### src/rtl/instr_prefetch_queue_if.sv
// instr_prefetch_queue_if: fetch-stage bus joining the prefetch queue, instruction memory and ID.
interface instr_prefetch_queue_if #(
    parameter int DEPTH = 4,
    parameter int AW    = 11,
    parameter int DW    = 32
);
    localparam int CW = $clog2(DEPTH + 1);
    logic          redirect;
    logic [AW-1:0] redirect_pc;
    logic [AW-1:0] I_ADDR;
    logic          im_oen;
    logic [DW-1:0] IR;
    logic [DW-1:0] ir_out;
    logic [AW-1:0] pc_out;
    logic          ir_valid;
    logic          ir_ready;
    logic [CW-1:0] count;
    modport slave (
        input  redirect, redirect_pc, IR, ir_ready,
        output I_ADDR, im_oen, ir_out, pc_out, ir_valid, count
    );
    modport master (
        output redirect, redirect_pc, IR, ir_ready,
        input  I_ADDR, im_oen, ir_out, pc_out, ir_valid, count
    );
endinterface

### src/rtl/instr_prefetch_queue.sv
// instr_prefetch_queue: fetches from synchronous instruction memory into a small PC-tagged FIFO feeding ID.
module instr_prefetch_queue #(
    parameter int DEPTH = 4,
    parameter int AW    = 11,
    parameter int DW    = 32
) (
    input  logic                    clk,
    input  logic                    rst,
    instr_prefetch_queue_if.slave   bus
);
    localparam int CW = $clog2(DEPTH + 1);
    localparam int PW = $clog2(DEPTH);
    logic [DW-1:0] r_ir_mem [DEPTH];
    logic [AW-1:0] r_pc_mem [DEPTH];
    logic [PW-1:0] r_rd_ptr;
    logic [PW-1:0] r_wr_ptr;
    logic [CW-1:0] r_count;
    logic [AW-1:0] r_fpc;
    logic [AW-1:0] r_addr;
    logic [AW-1:0] r_req_pc;
    logic          r_rsp_pend;
    logic          r_redirect_q;
    logic          w_issue;
    logic          w_valid;
    logic          w_pop;
    // Credit counts the word in flight, so a push can never land on a full queue.
    assign w_issue      = ~rst & ~r_redirect_q & ((r_count + CW'(r_rsp_pend)) < CW'(DEPTH));
    assign w_valid      = ~rst & (r_count != '0);
    assign w_pop        = w_valid & bus.ir_ready;
    assign bus.im_oen   = ~w_issue;
    assign bus.I_ADDR   = rst ? '0 : (w_issue ? r_fpc : r_addr);
    assign bus.ir_valid = w_valid;
    assign bus.ir_out   = w_valid ? r_ir_mem[r_rd_ptr] : '0;
    assign bus.pc_out   = w_valid ? r_pc_mem[r_rd_ptr] : '0;
    assign bus.count    = r_count;
    always_ff @(posedge clk) begin
        if (rst) begin
            r_fpc        <= '0;
            r_addr       <= '0;
            r_req_pc     <= '0;
            r_count      <= '0;
            r_rsp_pend   <= 1'b0;
            r_redirect_q <= 1'b0;
            r_rd_ptr     <= '0;
            r_wr_ptr     <= '0;
        end else begin
            r_redirect_q <= bus.redirect;
            if (w_issue) begin
                r_addr   <= r_fpc;
                r_req_pc <= r_fpc;
            end
            if (bus.redirect) begin
                r_fpc      <= bus.redirect_pc;
                r_rsp_pend <= 1'b0;
                r_count    <= '0;
                r_rd_ptr   <= '0;
                r_wr_ptr   <= '0;
            end else begin
                r_fpc      <= w_issue ? r_fpc + 1'b1 : r_fpc;
                r_rsp_pend <= w_issue;
                r_wr_ptr   <= r_rsp_pend ? r_wr_ptr + 1'b1 : r_wr_ptr;
                r_rd_ptr   <= w_pop ? r_rd_ptr + 1'b1 : r_rd_ptr;
                r_count    <= r_count + CW'(r_rsp_pend) - CW'(w_pop);
            end
        end
    end
    always_ff @(posedge clk) begin
        if (r_rsp_pend) begin
            r_ir_mem[r_wr_ptr] <= bus.IR;
            r_pc_mem[r_wr_ptr] <= r_req_pc;
        end
    end
endmodule

### src/flat_wrapper.sv
// flat-port wrapper written by rule: the top's interface ports become plain ports
module instr_prefetch_queue_flat 
#(
    parameter int DEPTH = 4,
    parameter int AW    = 11,
    parameter int DW    = 32
)
  (clk, rst, bus_redirect, bus_redirect_pc, bus_IR, bus_ir_ready, bus_I_ADDR, bus_im_oen, bus_ir_out, bus_pc_out, bus_ir_valid, bus_count);
  instr_prefetch_queue_if #(.DEPTH(DEPTH), .AW(AW), .DW(DW)) bus_i ();
  input  logic clk;
  input  logic rst;
  input wire logic [$bits(bus_i.redirect)-1:0] bus_redirect;
  input wire logic [$bits(bus_i.redirect_pc)-1:0] bus_redirect_pc;
  input wire logic [$bits(bus_i.IR)-1:0] bus_IR;
  input wire logic [$bits(bus_i.ir_ready)-1:0] bus_ir_ready;
  output wire logic [$bits(bus_i.I_ADDR)-1:0] bus_I_ADDR;
  output wire logic [$bits(bus_i.im_oen)-1:0] bus_im_oen;
  output wire logic [$bits(bus_i.ir_out)-1:0] bus_ir_out;
  output wire logic [$bits(bus_i.pc_out)-1:0] bus_pc_out;
  output wire logic [$bits(bus_i.ir_valid)-1:0] bus_ir_valid;
  output wire logic [$bits(bus_i.count)-1:0] bus_count;
  assign bus_i.redirect = bus_redirect;
  assign bus_i.redirect_pc = bus_redirect_pc;
  assign bus_i.IR = bus_IR;
  assign bus_i.ir_ready = bus_ir_ready;
  assign bus_I_ADDR = bus_i.I_ADDR;
  assign bus_im_oen = bus_i.im_oen;
  assign bus_ir_out = bus_i.ir_out;
  assign bus_pc_out = bus_i.pc_out;
  assign bus_ir_valid = bus_i.ir_valid;
  assign bus_count = bus_i.count;
  instr_prefetch_queue #(.DEPTH(DEPTH), .AW(AW), .DW(DW)) u_core (.clk(clk), .rst(rst), .bus(bus_i));
endmodule
### config.mk
export PLATFORM = asap7
export DESIGN_NAME = instr_prefetch_queue_flat
export DESIGN_NICKNAME = d
export VERILOG_FILES = /design/src/rtl/instr_prefetch_queue_if.sv /design/src/rtl/instr_prefetch_queue.sv /design/src/flat_wrapper.sv
export SDC_FILE = /design/constraint.sdc
export NUM_CORES = 1
export LEC_CHECK = 0
export BUFFER_PORTS_ARGS = -buffer_cell BUFx4_ASAP7_75t_R
export CORE_UTILIZATION = 57
export CORNER = TC
export CTS_CLUSTER_SIZE = 20
export DETAILED_ROUTE_END_ITERATION = 10
export PLACE_DENSITY = 0.79
export SYNTH_ARGS = -nofsm -noshare
export SYNTH_HDL_FRONTEND = slang
export SYNTH_SLANG_ARGS = --single-unit
export TNS_END_PERCENT = 1
### constraint.sdc
# times in ps, capacitances in fF
create_clock -name clk -period 350 [get_ports clk]
set_clock_uncertainty 5 [all_clocks]
set_input_delay 70 -clock clk [delete_from_list [all_inputs] [get_ports clk]]
set_output_delay 70 -clock clk [all_outputs]
set_load 5 [all_outputs]
=== After elaboration in Yosys (flattened, before gate mapping) ===
Memories as Yosys holds them, arrays and structs flattened. A register that Yosys moved wholly into a read port is not among the register bits.
Index checks and enable logic that the tools add are counted.

* Register bits: 42
* Logic and storage cells: 38
* Bits in writable memories: 172
* Memories: 2
* Output and inout bits: 59

* Bitwise operators: 7
* Muxes and demuxes: 12
* Order comparisons: 1
* Add/subtract/negate cells: 5
* Reduce and logical (&&, ||, !) cells: 3

{| class="wikitable"
|+ Memories
! memory !! words !! width !! rd ports !! clocked after Yosys merged registers in !! wr ports !! RTL line !! RTL
|-
| u_core.r_ir_mem || 4 || 32 || 1 || 1 || 1 || instr_prefetch_queue.sv:13 || <nowiki>logic [DW-1:0] r_ir_mem [DEPTH];</nowiki>
|-
| u_core.r_pc_mem || 4 || 11 || 1 || 1 || 1 || instr_prefetch_queue.sv:14 || <nowiki>logic [AW-1:0] r_pc_mem [DEPTH];</nowiki>
|}

{| class="wikitable"
|+ Operator list
! cell !! count
|-
| two-way mux 11 bit || 5
|-
| two-way mux 32 bit || 1
|-
| adder 11 x 1 -> 11 bit (second input constant) || 1
|-
| two-way mux 2 bit || 4
|-
| adder 2 x 1 -> 2 bit (second input constant) || 2
|-
| AND 1 bit || 4
|-
| adder 3 x 1 -> 3 bit || 1
|-
| less-than comparator 3 bit (second input constant) || 1
|-
| inverter 1 bit || 3
|-
| nonzero test 3 bit || 1
|-
| subtractor 3 x 1 -> 3 bit || 1
|-
| two-way mux 1 bit || 2
|-
| nonzero test 2 bit || 1
|-
| OR reduction 2 bit || 1
|}

=== Depth between registers and ports, before layout ===
Gate-level depths: netlist (run 1).

* Depth in word-level cells: 5
* Depth in mapped cells: 7

=== Worst setup path before layout (run 1) ===
OpenSTA, ideal clock, no wires.

* Kind: register to output
* From: register u_core.r_count[0], in the netlist u_core.bus.count[0]
* To: output bus_I_ADDR[6]
* Path buffers: 1
* Stages on the path, launching flop included: 7
* Slack: 14.5 ps
* Data arrival time: 260.5 ps
* Path through: DFFHQNx1 -> OR3x1 -> XNOR2x2 -> AND2x2 -> BUFx3 -> AO21x1 -> AOI21x1

* Cells in the longest elaborated chain, start to end: 5

{| class="wikitable"
|+ RTL lines
! item !! RTL line !! RTL
|-
| start: declaration || instr_prefetch_queue.sv:17 || <nowiki>logic [CW-1:0] r_count;</nowiki>
|-
| start signal: assignment || instr_prefetch_queue.sv:63 || <nowiki>r_count <= r_count + CW'(r_rsp_pend) - CW'(w_pop);</nowiki>
|-
| adder 3 x 1 -> 3 bit || instr_prefetch_queue.sv:27 || <nowiki>assign w_issue = ~rst & ~r_redirect_q & ((r_count + CW'(r_rsp_pend)) < CW'(DEPTH));</nowiki>
|-
| less-than comparator 3 bit || instr_prefetch_queue.sv:27 ||
|-
| AND 1 bit || instr_prefetch_queue.sv:27 ||
|-
| two-way mux 11 bit (2 in a row) || instr_prefetch_queue.sv:31 || <nowiki>assign bus.I_ADDR = rst ? '0 : (w_issue ? r_fpc : r_addr);</nowiki>
|-
| end: declaration || flat_wrapper.sv:16 || <nowiki>output wire logic [$bits(bus_i.I_ADDR)-1:0] bus_I_ADDR;</nowiki>
|}

No other way between the ends.

==> results of run 1 <==
[tightest hold or removal path, delay by kind of cell]
kind            cells  cell delay, ps
compound gates      1              17
buf+inv             1              22
simple gates        1              16
[registers in the layout (all words and copies together) (netlist names), named ones only]
register,cells
u_core.bus.count,3
u_core.r_addr,11
u_core.r_fpc,11
u_core.r_ir_mem,128
u_core.r_pc_mem,44
u_core.r_rd_ptr,2
u_core.r_redirect_q,1
u_core.r_req_pc,11
u_core.r_rsp_pend,1
u_core.r_wr_ptr,2
[cell families (layout without fill, tap and decap cells)]
kind of cell,count (synthesis),after routing
AND/OR/NAND/NOR,317,318
AO/OA/AOI/OAI,360,360
flip-flops,216,216
XOR/XNOR,9,9
buffers and inverters,190,337
[synthesized netlist by cell type, drive strengths merged]
library cell  instances
AO32                  2
XNOR2                 7
AOI21                47
AND5                  4
OR4                   3
AND4                  2
AND3                 12
BUF                  80
NOR2                 68
AO21                141
AND2                 97
OR2                   2
OR5                   2
OR3                  16
AO22                  1
DFFHQN              216
OA31                  1
OAI21                 2
XOR2                  2
AO221                 3
OA211                90
AOI211                2
AO31                  1
OA21                 70
NAND2               111
INV                 110
[routing by layer]
metal	track usage	part of all wire	vias up	wire, um
M3	0.200	0.48	482	1280
M7	0	0	-	0
M2	0.235	0.38	5161	1020
M5	0.0221	0.033	0	88
M4	0.0218	0.099	92	261
M6	0	0	0	0
M1	-	-	3887	-
[timing repair]
action | in CTS | in global routing
hold buffers | 32 | 2
hold endpoints to repair | 91 | 6
endpoints found under the setup margin | 56 | 56
pin swaps | 39 | 2
setup buffers | 15 | 0
gates resized for setup | 43 | 10
gates cloned | 1 | 1
[report_power, final]
| group | switching [uW] | total, uW | internal (uW) |
|---|---|---|---|
| logic | 96.4 | 246 | 149 |
| clock network | 258 | 588 | 330 |
| registers | 59.5 | 900 | 841 |
| total | 414 | 1730 | 1320 |
[path summary, 6_finish.rpt]
kind,to,slack [ps],depth (start not counted)
hold / removal,u_core.r_fpc[0],10,3
setup reg to reg,u_core.r_fpc[10],49,5
setup / recovery,bus_ir_out[26],-66,5
hold reg to reg,u_core.r_addr[9],48,1
[final cells by class]
class	instances	area [um^2]
fillers	1179	76.9
multi-input cells	687	67.2
flip-flops and latches	216	63.0
repair buffers	184	19.1
clock buffers	42	6.25
inverters	110	4.86
well taps	114	3.32
clock inverters	1	0.350
[through the flow]
stage	TNS, ps	std cells
6_report	-3027	1354
5_1_grt	-3634	1354
4_1_cts	-2812	1351
3_5_place_dp	0	1260
3_3_place_gp	0	1260
2_1_floorplan	0	1092
==> results_dict.tcl, run 1 <==
set metrics [dict create \
    cts.clk_slew.worst_paths_ps 15 \
    power.total_uw 1730 \
    die_y_um 17.7 \
    synth_area_leader_cell "DFFHQNx1" \
    clock-sinks 216 \
    final_common_cell "DFFHQNx1" \
    critPathKind "flip-flop to output pin" \
    grt_pass1_vias 8678 \
    cts_inserted_buffers 26 \
    vias 9622 \
    grt_setup_unrepaired "true" \
    synth-xor-area-share 0.0103 \
    ios 106 \
    cp_top_family "flip-flops" \
    powerDensity_mw_per_mm2 10600 \
    layout_worst_path_cycle_share 1.19 \
    syn_to_final_growth_pct 16.8 \
    grt_pass1_wl_um 4180 \
    syn_avg_cell_area_um2 0.129 \
    drive_above_1_share 0.410 \
    synth_fa_ha_area_frac 0 \
    finalHoldViolations 0 \
    synth_compound_area_frac 0.266 \
    htree_num_levels 1 \
    end_kind "output pin" \
    cts_tree "built" \
    grt_usage 0.0985 \
    netlist_area_um2 141 \
    io_buffers 105 \
    cp.required_ps 275 \
    ir_drop_uv 5640 \
    place_congestion 0.528 \
    finalWirelength_um 2650 \
    failed_checks "setup timing" \
    fin_ws_ps -66.4 \
    cp_max_fo 44 \
    utilization 0.681 \
    max_freq_mhz 2400 \
    worst_path_max_delay_cell "DFFHQNx3" \
    die_w_um 17.7 \
    fin_crit_ps 416 \
    grt_remaining_overflow 0 \
    final_cell_mix "DFFHQNx1 (215), AO21x1 (139), INVx1 (108), NAND2x1 (107), AND2x2 (96)" \
    clk_latency_ps 96 \
    synth_fp_nets 1139 \
    critPathMaxStageDelay_ps 88 \
    hp-class "primary input to flip-flop" \
    placedInstanceArea_um2 152 \
    wl_per_cell_um 1.95 \
    cts_max_path_buffers 3 \
    dieArea_um2 313 \
    synth.area.top_cells "DFFHQNx1 (45%), AO21x1 (8.8%), OA211x2 (7.5%)" \
    yosys.area_share.simple 0.199 \
    drtPass1Iterations 4 \
    crit_chain "BUFx12f, NAND2x1, OA211x2, OA21x2, BUFx4" \
    cap_violations 0 \
    diodes 0 \
    drt_iter0_drc 202 \
    slew_violations 0 \
    slew-limit-headroom 0.601 \
    ys_ff_latch 216 \
    hp-start "bus_redirect_pc[0]" \
    cellLeakagePower_uw 0.170 \
    yosys_warnings 1 \
    fp-row-count 57 \
    grt_max_degree 77 \
    start_util 0.583 \
    core_area_um2 241 \
    ant_nets 0 \
    finalHoldWorstSlack_ps 10.3 \
    yosysUniqueCellTypes 28 \
    drc_errors 0 \
    cp.arrival_ps 341 \
    finalInstanceArea_um2 164 \
    viasPerCell 7.11 \
    synthCells 1092 \
    synth_top_area_share 0.448 \
    synth-seq-area-share 0.448 \
    setup_viol 56 \
    cts_root_buf "BUFx4" \
    hpwl_um 1600 \
    r2r_start "u_core.r_fpc[1]" \
    synth_comb_area_leader "compound AO/OA/AOI/OAI gates" \
    status "finished, violations left" \
    dpl_worst_slack_ps 16.5 \
    tightest_slew_ps 128 \
    setup.worst_path.start_class "flip-flop" \
    nets 1272 \
    path_buf_inv 2 \
]
(Power assumes the default switching activity.)
==> run 2, diff against run 1 <==
--- a/config.mk
+++ b/config.mk
@@ -6,11 +6,11 @@
 export NUM_CORES = 1
 export LEC_CHECK = 0
 export BUFFER_PORTS_ARGS = -buffer_cell BUFx4_ASAP7_75t_R
-export CORE_UTILIZATION = 57
+export CORE_UTILIZATION = 54
 export CORNER = TC
 export CTS_CLUSTER_SIZE = 20
 export DETAILED_ROUTE_END_ITERATION = 10
-export PLACE_DENSITY = 0.79
+export PLACE_DENSITY = 0.78
 export SYNTH_ARGS = -nofsm -noshare
 export SYNTH_HDL_FRONTEND = slang
 export SYNTH_SLANG_ARGS = --single-unit
==> constraint.sdc (replaced) <==
# times in ps, capacitances in fF
create_clock -name clk -period 372 [get_ports clk]
set_clock_uncertainty 5 [all_clocks]
set_input_delay 74.4 -clock clk [delete_from_list [all_inputs] [get_ports clk]]
set_output_delay 74.4 -clock clk [all_outputs]
set_load 5 [all_outputs]
==> run 2 against run 1 <==
  * The flow still finishes with violations (setup timing)
  * Hold slack got worse by 4.8 ps
  * Flip-flop and latch count stayed put
  * Non-clock buffer count fell by 7
  * Wire length is 1.9% higher
  * Clock power shrank 4.9%
  * Largest power group unchanged
  * Critical endpoint is now bus_ir_out[24]
  * Die area grew 4.9%
  * Via count about the same
  * Total power is 5.8% lower
==> results_dict.tcl, run 2 (synthesis gave the netlist of run 1 again) <==
set metrics [dict create \
    critPathCapture "bus_ir_out[24]" \
    hpwl_um 1620 \
    tightest_slew_ps 129 \
    layout_worst_path_cycle_share 1.12 \
    grt_pass1_wl_um 4280 \
    start_util 0.548 \
    p_sw_frac 0.237 \
    top_regs "u_core.r_ir_mem x128, u_core.r_pc_mem x44" \
    worst_path_max_delay_cell "DFFHQNx3" \
    fin_cells 1356 \
    r2r_start "u_core.r_rsp_pend" \
    p_comb_frac 0.140 \
    setup.worst_path.start_class "flip-flop" \
    syn_to_final_growth_pct 16.5 \
    status "finished, violations left" \
    place_congestion 0.537 \
    critical_path_depth 5 \
    grt_max_degree 67 \
    cts_tree "built" \
    drt_iter0_drc 286 \
    crit_chain "BUFx16f, NAND2x1, OA211x2, OA21x2, BUFx4" \
    cp.required_ps 293 \
    final_cell_mix "DFFHQNx1 (215), AO21x1 (138), NAND2x1 (110), INVx1 (108), AND2x2 (96)" \
    ios 106 \
    clk_latency_ps 98 \
    fin_ws_ps -43.6 \
    power.total_uw 1630 \
    drtPass1Iterations 3 \
    grt_pass1_vias 8858 \
    nets 1265 \
    p_seq_frac 0.518 \
    p_switching_uw 387 \
    slew-limit-headroom 0.597 \
    place_inst 1263 \
    clkPwrFrac 0.342 \
    hp-class "primary input to flip-flop" \
    core_area_um2 256 \
    cp_max_fo 66 \
    max_freq_mhz 2410 \
    powerDensity_mw_per_mm2 9990 \
    p_int_uw 1250 \
    die_w_um 18.1 \
    diodes 0 \
    finalWirelength_um 2700 \
    grt_usage 0.0981 \
    drive_above_1_share 0.408 \
    dieArea_um2 329 \
    cts_max_path_buffers 3 \
    grt_setup_unrepaired "true" \
    cts_root_buf "BUFx4" \
    largest-register "u_core.r_ir_mem" \
    cp_top_family "flip-flops" \
    clock-sinks 216 \
    ant_nets 0 \
    utilization 0.638 \
    ir_drop_uv 4840 \
    end_kind "output pin" \
    die_y_um 18.1 \
    fill_cells 1310 \
    finalHoldWorstSlack_ps 5.43 \
    fin_crit_ps 416 \
    r2r_end "u_core.r_ir_mem[1][5]" \
    cts_inserted_buffers 26 \
    finalHoldViolations 0 \
    vias 9629 \
    tns_ps -2071 \
    cts.clk_slew.worst_paths_ps 16 \
    cp.arrival_ps 336 \
    wl_per_cell_um 1.99 \
    failed_checks "setup timing" \
    largest_reg_flops 128 \
    setup_viol 56 \
    cellLeakagePower_uw 0.170 \
    path_buf_inv 2 \
    final_common_cell "DFFHQNx1" \
    drc_errors 0 \
    r2r.worst_path.cells 7 \
    cap_violations 0 \
    critPathKind "flip-flop to output pin" \
    slew_violations 0 \
    htree_num_levels 1 \
    critPathMaxStageDelay_ps 76 \
    io_buffers 105 \
    grt_remaining_overflow 0 \
    fp-row-count 59 \
    reg2reg_slack_ps 53 \
    viasPerCell 7.10 \
]
run 2: cell types whose count changed in the layout (fill, tap and decap cells not counted), sizes merged:
cell / previous run / this run
INV: 110 / 111
CKINVDC: 1 / 0
BUF: 226 / 224
run 2: repair_timing:
action | 4_1_cts | 5_1_grt
endpoints found under the setup margin | 56 | 56
setup buffers | 12 | 4
hold buffers | 1 | 26
cloned | 2 | 0
endpoints found under the hold margin | 1 | 73
resized for setup | 40 | 11
pin swaps | 17 | 10
run 2: layer usage:
layer  wire length [um]  share of wire  global-route usage  vias up
M7                    0              0                   0        -
M6                    0              0                   0        0
M5                   68          0.025              0.0196        0
M4                  306           0.11              0.0230       86
M3                 1290           0.48               0.198      560
M2                 1030           0.38               0.237     5105
M1                    -              -                   -     3878
run 2: layout make-up:
cell class | instances | area, um^2 | area share
multi-input combinational | 687 | 67.1 | 0.410
sequential | 216 | 63.0 | 0.385
timing repair buffer | 177 | 18.6 | 0.114
clock buffer | 47 | 6.58 | 0.0402
inverter | 110 | 4.86 | 0.0297
tap | 118 | 3.44 | 0.0210
clock inverter | 1 | 0.0729 | 0.000445
run 2: how the worst min path moves through the flow:
| stage | from | to | cells after the start |
|---|---|---|---|
| after global routing | bus_IR[9] | u_core.r_ir_mem[1][9] | 2 |
| final | bus_IR[9] | u_core.r_ir_mem[0][9] | 2 |
| after detailed placement | u_core.r_addr[1] | u_core.r_addr[1] | 1 |
| after global placement | u_core.r_addr[9] | u_core.r_addr[9] | 1 |
| after CTS | bus_IR[6] | u_core.r_ir_mem[3][6] | 2 |
| after floorplan | u_core.r_pc_mem[1][10] | u_core.r_pc_mem[1][10] | 1 |
run 2: worst reg2reg max path: cells and delay by family (launching register included):
family | cells | stage delay (ps)
AO/OA/AOI/OAI | 1 | 24
buffers and inverters | 4 | 131
flip-flops | 1 | 54
AND/OR/NAND/NOR | 2 | 99
run 2: power by group through the flow:
stage	Combinational, uW	Sequential, uW	Clock (uW)
2_1_floorplan	178	863	0
3_3_place_gp	213	868	0
3_5_place_dp	215	868	0
4_1_cts	222	847	564
5_1_grt	240	850	585
6_report	229	847	559
run 2: metrics by stage:
step	instance area [um^2]	setup WS (ps)
after floorplan	141	32.1
after global placement	152	36.1
after detailed placement	152	33.4
after CTS	161	-45.2
after global routing	164	-56.6
final	164	-43.6
==> run 3, diff against run 2 <==
==> constraint.sdc (replaced) <==
# times in ps, capacitances in fF
create_clock -name clk -period 372 [get_ports clk]
set_clock_uncertainty 5 [all_clocks]
set_input_delay 37.2 -clock clk [delete_from_list [all_inputs] [get_ports clk]]
set_output_delay 37.2 -clock clk [all_outputs]
set_load 5 [all_outputs]
==> run 3 against run 2 <==
  * The run still ends with setup timing unresolved
  * Final cell count is 8.4% higher
  * Die area stayed put
  * Global-route usage is 0.34 points higher
  * Fmax is 6.6% higher
  * Core utilization is 4.6 points higher
  * Non-clock buffer count is 117 higher
  * Wire length is 8.1% higher
  * Total power hardly changed
  * Hold slack worse by 0.40 ps
  * First-iteration DRC count is 17% lower
  * Largest cell class unchanged
==> results_dict.tcl, run 3 (synthesis gave the netlist of run 1 again) <==
set metrics [dict create \
    wl_per_cell_um 1.98 \
    clock-sinks 216 \
    failed_checks "setup timing" \
    hp-class "primary input to flip-flop" \
    syn_to_final_growth_pct 24.8 \
    nets 1381 \
    core_area_um2 256 \
    final_cell_mix "DFFHQNx1 (213), BUFx2 (146), AO21x1 (140), INVx1 (108), NAND2x1 (103)" \
    drtPass1Iterations 5 \
    end_kind "output pin" \
    placedInstanceArea_um2 151 \
    max_freq_mhz 2570 \
    ios 106 \
    cts_max_path_buffers 3 \
    setup.worst_path.start_class "flip-flop" \
    cp_max_fo 29 \
    dieArea_um2 329 \
    cp.required_ps 330 \
    grt_max_degree 74 \
    die_y_um 18.1 \
    multi_input_area_um2 67.6 \
    cts_root_buf "BUFx4" \
    layout_worst_path_cycle_share 1.05 \
    drt_iter0_drc 236 \
    grt_usage 0.101 \
    place_inst 1253 \
    fp-row-count 59 \
    start_util 0.548 \
    setup_viol 44 \
    fin_ws_ps -17.8 \
    slew-limit-headroom 0.530 \
    cellLeakagePower_uw 0.191 \
    fin_crit_ps 390 \
    fin_cells 1470 \
    die_w_um 18.1 \
    finalHoldViolations 0 \
    final_common_cell "DFFHQNx1" \
    vias 10200 \
    top_regs "u_core.r_ir_mem x128, u_core.r_pc_mem x44" \
    power.total_uw 1630 \
    status "finished, violations left" \
    area.sequential_um2 63.0 \
    grt_remaining_overflow 0 \
    critPathKind "flip-flop to output pin" \
    finalInstanceArea_um2 175 \
    ir_drop_uv 4560 \
    clk_latency_ps 96 \
    finalWirelength_um 2920 \
    tightest_slew_ps 150 \
    fill_cells 1238 \
    largest_reg_flops 128 \
    place_congestion 0.535 \
    slew_violations 0 \
    cts_tree "built" \
    grt_pass1_wl_um 4440 \
    drive_above_1_share 0.463 \
    hpwl_um 1610 \
    io_buffers 105 \
    drc_errors 0 \
    cap_violations 0 \
    largest-register "u_core.r_ir_mem" \
    ant_nets 0 \
    diodes 0 \
    htree_num_levels 1 \
    viasPerCell 6.94 \
    powerDensity_mw_per_mm2 9320 \
    grt_setup_unrepaired "true" \
    cts.clk_slew.worst_paths_ps 16 \
    cp.arrival_ps 348 \
    reg2reg_slack_ps 45 \
    grt_pass1_vias 9396 \
    cts_inserted_buffers 25 \
]
run 3: changes by cell type in the layout (fill, tap and decap cells not counted), moves of 4 or more:
cell,previous run,this run
BUFx4,90,57
BUFx16f,1,5
BUFx4f,16,24
NAND2x2,1,8
BUFx6f,21,44
BUFx2,35,146
BUFx3,33,29
NAND2x1,110,103
BUFx12f,1,5
run 3: worst paths after layout:
| check | cells past startpoint | startpoint | endpoint |
|---|---|---|---|
| max | 5 | flip-flop | bus_pc_out[2] |
| min | 4 | bus_redirect_pc[1] | u_core.r_fpc[1] |
| max reg2reg | 6 | u_core.r_fpc[0] | u_core.r_fpc[10] |
| min reg2reg | 1 | u_core.r_addr[6] | u_core.r_addr[6] |
run 3: worst max-delay path, stage by stage, from the launching register on:
cell	delay, ps
DFFHQNx3	89
BUFx6f	30
BUFx12f	21
OA211x2	43
OA21x2	25
BUFx4	30
run 3: cell type report:
cell class,instances,share of cell area
clock buffers,44,0.0346
inverters,110,0.0278
flip-flops and latches,216,0.360
well taps,118,0.0196
multi-input cells,687,0.385
repair buffers,294,0.173
clock inverters,1,0.000416
run 3: timing repair:
action	CTS	global route
gates cloned	3	9
setup buffers	15	10
endpoints found under the hold margin	155	54
endpoints found under the setup margin	54	55
hold buffers	107	28
pin swaps	47	27
resized for setup	54	76
run 3: through the flow:
stage               setup slack, ps  TNS (ps)   util  hold slack (ps)
finish                        -17.8      -293  0.684             5.03
global route                  -23.0      -886  0.684            0.172
global placement               49.1         0  0.588             45.6
detailed placement             44.3         0  0.588             46.0
CTS                           -12.0      -197  0.655          0.00921
floorplan                      69.3         0      -             40.4
run 3: report_power, final:
part	internal, uW	leakage [uW]	total [uW]	switching [uW]
clock network	295	0.00787	532	238
registers	791	0.0485	848	57.6
logic	156	0.135	252	96.7
run 3: routing by layer:
| layer | part of all wire | routed length, um | vias up | track usage |
|---|---|---|---|---|
| M7 | 0 | 0 | - | 0 |
| M1 | - | - | 4108 | - |
| M4 | 0.11 | 323 | 76 | 0.0247 |
| M5 | 0.019 | 56 | 0 | 0.0180 |
| M3 | 0.49 | 1440 | 596 | 0.211 |
| M6 | 0 | 0 | 0 | 0 |
| M2 | 0.38 | 1100 | 5416 | 0.240 |
